### config.mk
export PLATFORM = ihp-sg13g2
export DESIGN_NAME = button_event_gen
export DESIGN_NICKNAME = d
export VERILOG_FILES = /design/src/rtl/button_event_gen.sv
export SDC_FILE = /design/constraint.sdc
export NUM_CORES = 1
export LEC_CHECK = 0
export ABC_AREA = 1
export BUFFER_PORTS_ARGS = -buffer_cell sg13g2_buf_1
export CAP_MARGIN = 20
export CORE_AREA = 22 22 85 88
export CTS_CLUSTER_DIAMETER = 30
export DETAILED_ROUTE_END_ITERATION = 10
export DIE_AREA = 0 0 107 110
export PLACE_DENSITY = 0.83
export SYNTH_ARGS = -nofsm -noshare
export SYNTH_HDL_FRONTEND = slang
export SYNTH_SLANG_ARGS = --single-unit
### constraint.sdc
create_clock -name clk -period 1.9 [get_ports clk]
set_input_delay 0.38 -clock clk [delete_from_list [all_inputs] [get_ports clk]]
set_output_delay 0.38 -clock clk [all_outputs]
set_load 0.01 [all_outputs]
### src/rtl/button_event_gen.sv
// Turns debounced button levels into one-shot press/release/long/repeat events, one FSM per channel.
// Latency: every output is registered, pulses appear the cycle after the triggering edge; no backpressure.
module button_event_gen #(
    parameter int WIDTH             = 2,
    parameter int LONG_PRESS_CYCLES = 20,
    parameter int REPEAT_CYCLES     = 8
) (
    input  logic             clk,
    input  logic             rst,
    input  logic [WIDTH-1:0] debounced_signal,
    output logic [WIDTH-1:0] press_pulse,
    output logic [WIDTH-1:0] release_pulse,
    output logic [WIDTH-1:0] long_pulse,
    output logic [WIDTH-1:0] repeat_pulse,
    output logic [WIDTH-1:0] held
);

    localparam int MAX_CYC = (LONG_PRESS_CYCLES > REPEAT_CYCLES) ? LONG_PRESS_CYCLES : REPEAT_CYCLES;
    localparam int CW      = $clog2(MAX_CYC + 1);

    // Terminal counts: the counter restarts at 0 on the qualifying edge, so it fires one below the period.
    localparam logic [CW-1:0] LONG_LAST = CW'(LONG_PRESS_CYCLES - 1);
    localparam logic [CW-1:0] REP_LAST  = CW'(REPEAT_CYCLES - 1);
    localparam logic [CW-1:0] CNT_MAX   = '1;

    typedef enum logic [1:0] {
        IDLE    = 2'd0,
        PRESSED = 2'd1,
        REPEAT  = 2'd2,
        LOCKED  = 2'd3
    } state_t;

    for (genvar i = 0; i < WIDTH; i++) begin : g_ch
        state_t        state;
        logic [CW-1:0] cnt;
        logic          press_q;
        logic          release_q;
        logic          long_q;
        logic          repeat_q;
        logic          held_q;
        logic          btn;

        assign btn = debounced_signal[i];

        always_ff @(posedge clk) begin
            if (!rst) begin
                state     <= LOCKED;
                cnt       <= '0;
                press_q   <= 1'b0;
                release_q <= 1'b0;
                long_q    <= 1'b0;
                repeat_q  <= 1'b0;
                held_q    <= 1'b0;
            end else begin
                press_q   <= 1'b0;
                release_q <= 1'b0;
                long_q    <= 1'b0;
                repeat_q  <= 1'b0;
                case (state)
                    // A button still down from reset must be let go before it can count.
                    LOCKED: begin
                        if (!btn) begin
                            state <= IDLE;
                        end
                    end
                    IDLE: begin
                        if (btn) begin
                            state   <= PRESSED;
                            cnt     <= '0;
                            press_q <= 1'b1;
                            held_q  <= 1'b1;
                        end
                    end
                    PRESSED: begin
                        if (!btn) begin
                            state     <= IDLE;
                            cnt       <= '0;
                            release_q <= 1'b1;
                            held_q    <= 1'b0;
                        end else if (cnt == LONG_LAST) begin
                            state  <= REPEAT;
                            cnt    <= '0;
                            long_q <= 1'b1;
                        end else begin
                            cnt <= (cnt == CNT_MAX) ? cnt : cnt + CW'(1);
                        end
                    end
                    REPEAT: begin
                        if (!btn) begin
                            state     <= IDLE;
                            cnt       <= '0;
                            release_q <= 1'b1;
                            held_q    <= 1'b0;
                        end else if (cnt == REP_LAST) begin
                            cnt      <= '0;
                            repeat_q <= 1'b1;
                        end else begin
                            cnt <= (cnt == CNT_MAX) ? cnt : cnt + CW'(1);
                        end
                    end
                    default: begin
                        state  <= LOCKED;
                        cnt    <= '0;
                        held_q <= 1'b0;
                    end
                endcase
            end
        end

        assign press_pulse[i]   = press_q;
        assign release_pulse[i] = release_q;
        assign long_pulse[i]    = long_q;
        assign repeat_pulse[i]  = repeat_q;
        assign held[i]          = held_q;
    end

endmodule

After elaboration in Yosys (flattened, before gate mapping)
Cells that the tools add are included.

storage, ports and cells
  output and inout bits = 10
  flip-flop bits (word level) = 24
  bits of input ports = 4
  word-level logic and storage cells = 98

operators by class
  $add $sub $neg = 2
  mux-type cells = 38
  equal/unequal tests = 20
  reductions and logical operators = 24

operators with widths
  operator             count
  $mux 5               12
  $pmux 5 s3           2
  $reduce_and 3->1     8
  $eq 5x5->1 const B   4
  $mux 2               8
  $mux 1               12
  $ne 2x2->1 const B   6
  $pmux 2 s3           2
  $reduce_and 2->1     6
  $add 5x1->5 const B  2
  $eq 5x3->1 const B   2
  $eq 2x2->1 const B   4
  $reduce_or 2->1      4
  $ne 3x3->1 const B   2
  $reduce_bool 3->1    2
  $eq 2x1->1 const B   2
  $logic_not 2->1      2
  $pmux 1 s2           2
  $reduce_bool 2->1    2

Depth between registers and ports, before layout
  word-level depth = 5
  mapped depth = 7
  depth with buffers taken out = 7

Worst setup path after synthesis
OpenSTA, ideal clock, no wires.

  path type = in2reg
  start point = input port debounced_signal[0]
  end point = register g_ch[0].cnt[2]
  data arrival time = 793 ps
  slack = 989 ps
  path buffers = 0
  data required time = 1782 ps
  cell stages on the path = 6
  cells stage by stage = inv_1 -> nor2_1 -> nor2_2 -> nor2_1 -> nand2_1 -> nor2b_1

on the way
  longest elaborated chain between the ends = 2

ends and longest elaborated chain
  what                                            RTL line  text
  start: declaration                              10        input logic [WIDTH-1:0] debounced_signal,
  $mux 5 (tied with other cells)                  89        if (!btn) begin
  $pmux 5 s3 or $reduce_and 2->1 (tied branches)  --
  end signal: assignment                          85        cnt <= (cnt == CNT_MAX) ? cnt : cnt + CW'(1);
  end signal: assignment                          98        cnt <= (cnt == CNT_MAX) ? cnt : cnt + CW'(1);
  end: declaration                                35        logic [CW-1:0] cnt;

Parallel ways exist; a longest one is shown, timed or not.
A chain may end at the register's enable or synchronous reset.

Worst setup path in the final report
Ends and elaborated chain as after synthesis.

==> impl_metrics.yaml <==
status:
  status: "finished clean"
setup_path:
  slowest_stage: "nor2_1"
  reg2reg_slack_ps: 970
  r2r_cells: 6
  worstPathCellList: "buf_1, inv_1, nor2_1, nor2_2, inv_1, nand3_1, nand2_1, nor2b_1"
  path_buf_inv: 3
  critical_path_class: "in -> reg"
  path_max_fanout: 6
  slowest_delay_ps: 120
  cpMostUsedCell: "inv_1"
  crit_required_ps: 1980
  cp-start-kind: "input pin"
  crit_arrival_ps: 1030
  timing.rr.end: "g_ch[1].cnt[1]"
  end_kind: "flip-flop"
  cp_top_family: "simple AND/OR/NAND/NOR gates"
  timing.rr.start: "g_ch[1].cnt[0]"
floorplan:
  ioPinCount: 14
  dieArea_mm2: 0.0118
  start_util_pct: 57.7
  rows: 17
  die_w_um: 107
  taps: 0
  die_h_um: 110
  core-area_mm2: 0.00404
clock_tree:
  ctsHoldBuffers: 0
  tritoncts: "done"
  post_cts_resized: 0
  htree_levels: 2
  clkTransAtPathRegs_ps: 60
  clockRootBuffer: "buf_2"
  cts.sinks: 24
  insertion_delay_ps: 200
  cts_buffers: 5
  cts_setup_buffers: 0
  cts.path.max_buffers: 2
logic_synthesis:
  synthTopCellsByArea: "dfrbpq_1 (50%), nand2_1 (13%), nor2_1 (7.5%), nand3_1 (4.3%), a21oi_1 (3.9%)"
  yosysMostFrequentCell: "nand2_1"
  ys.warnings.count: 1
  synth.top_cells.by_count: "nand2_1 (41), dfrbpq_1 (24), nor2_1 (24)"
  yosys.area.top_type: "dfrbpq_1"
  ys_seq_area_share_pct: 50.5
  ys.flop_type: "dfrbpq_1"
  synth_top_area_share_pct: 50.5
  ys_ff_latch: 24
  syn_area_mm2: 0.00233
  synth_cell_types: 23
  synthCells: 163
  syn_avg_cell_area_um2: 14.3
finish:
  design_area_mm2: 0.00256
  nFillCells: 215
  regArea_mm2: 0.00118
  fin_cells: 194
  fin_nets: 200
  diodes: 0
  syn2layout_area_growth_pct: 9.89
  multiInputGateArea_um2: 983
  drive_above_1_share_pct: 9.28
  final_util_pct: 63.4
timing:
  drv_fanout: 0
  setup_viol: 0
  slew_viol_final: 0
  worst_pin_slew_ps: 198
  timing.final.crit_share_pct: 49.8
  whs_ps: 318
  fmax_mhz: 1060
  maxSlewHeadroom_pct: 92.1
  rsz0062_at_grt: "no"
  finClkSkew_ps: 6.15
  hold_viol: 0
  fin_setup_tns_ps: 0
  setup_ws_ps: 955
  period_minus_slack_ps: 945
drt:
  routed_via_density: 5.35
  routed_wirelength_um: 3400
  dr.pass1.iters: 4
  drtAntennaViolNets: 0
  drc: 0
  vias: 1037
  routedWlPerCell_um: 17.5
  drtIter0Drc: 58
global_route:
  antenna_found_initial: 0
  grt_pass1_vias: 961
  grt_pass1_wl_um: 5540
  grt_util_all_layers_pct: 4.34
  overflow: 0
  grt_start_max_net_pins: 9
hold_path:
  worstHoldStart: "g_ch[1].held_q"
  min_path_cells: 2
  hp-class: "reg -> reg"
  min_to: "g_ch[1].held_q"
place:
  place_area_mm2: 0.00251
  place_ws_ps: 764
  placed_cells: 189
  gp_congestion: 0.466
  io_buffers: 13
  hpwl_um: 2790
power:
  power_frac_seq_pct: 75.4
  sw_frac_of_total_pct: 17.2
  p_total_mw: 0.940
  p_leak_nw: 101
  p_int_mw: 0.778
  p_clk_share_pct: 15.7
  switchingPower_mw: 0.161
  peakVddDrop_uv: 1410
  power_frac_comb_pct: 9.0
  power_density_mw_per_mm2: 367
job:
  drv_cap: 0
-- worst max path at each step --
stage / startpoint / to / slack (ps) / cells after the start
floorplan: debounced_signal[0] / g_ch[0].cnt[2] / 990 / 6
finish: debounced_signal[0] / g_ch[0].cnt[2] / 950 / 8
detailed placement: debounced_signal[0] / g_ch[0].cnt[2] / 760 / 8
global placement: debounced_signal[1] / g_ch[1].cnt[4] / 820 / 8
CTS: rst / g_ch[0].repeat_q / 970 / 4
global route: g_ch[1].cnt[0] / g_ch[1].cnt[1] / 870 / 6
-- flip-flops by register name (all words and copies together) (netlist names) --
| register | count |
|---|---|
| g_ch.press_q | 2 |
| g_ch.long_q | 2 |
| g_ch.release_q | 2 |
| g_ch.cnt | 10 |
| g_ch.repeat_q | 2 |
| g_ch.state | 4 |
| g_ch.held_q | 2 |
-- worst min-delay path: stages, from the launching register on --
cell      delay [ps]
dfrbpq_1         190
o21ai_1           40
a21oi_1           50
-- metal layers --
layer	vias up	routed length, um	GRT usage (%)
Metal1	566	-	-
Metal2	437	2050	12.6
Metal3	34	1210	5.54
Metal4	0	143	0
Metal5	-	0	0
-- kinds of logic (layout without fill, tap and decap cells) --
kind of cell,count (synthesis),in the layout,share of synthesized area (%)
buffers and inverters,24,32,7.01
AOI/OAI and AO/OA,16,16,7.01
DFF,24,24,50.5
and+or+nand+nor,93,93,32.1
xor gates and xnor gates,5,5,3.12
other,1,24,0.312
-- power by group through the flow --
stage	clock network (mW)	logic [mW]	registers, mW
global placement	0	0.0807	0.720
CTS	0.153	0.0833	0.708
global route	0.166	0.0950	0.709
floorplan	0	0.0670	0.718
finish	0.147	0.0842	0.709
detailed placement	0	0.0829	0.721
-- final cells by class --
class | instances | share of cell area [%]
multi-input cells | 114 | 38.4
clock buffers | 5 | 1.77
tie cells | 24 | 6.80
inverters | 12 | 2.83
repair buffers | 15 | 4.25
flip-flops and latches | 24 | 45.9
-- placed cells by master (no fill, tap or decap) --
master     n
a21oi_1   10
a21oi_2    3
a22oi_1    1
buf_1     15
buf_2      5
dfrbpq_1  24
inv_1     10
inv_2      1
inv_4      1
nand2_1   41
nand2_2    3
nand2b_1   2
nand2b_2   1
nand3_1   11
nor2_1    24
nor2_2     4
nor2b_1    2
nor3_1     3
nor4_1     2
o21ai_1    2
tiehi     24
xnor2_1    4
xor2_1     1
Note: power is estimated with default switching activity, not from simulation.
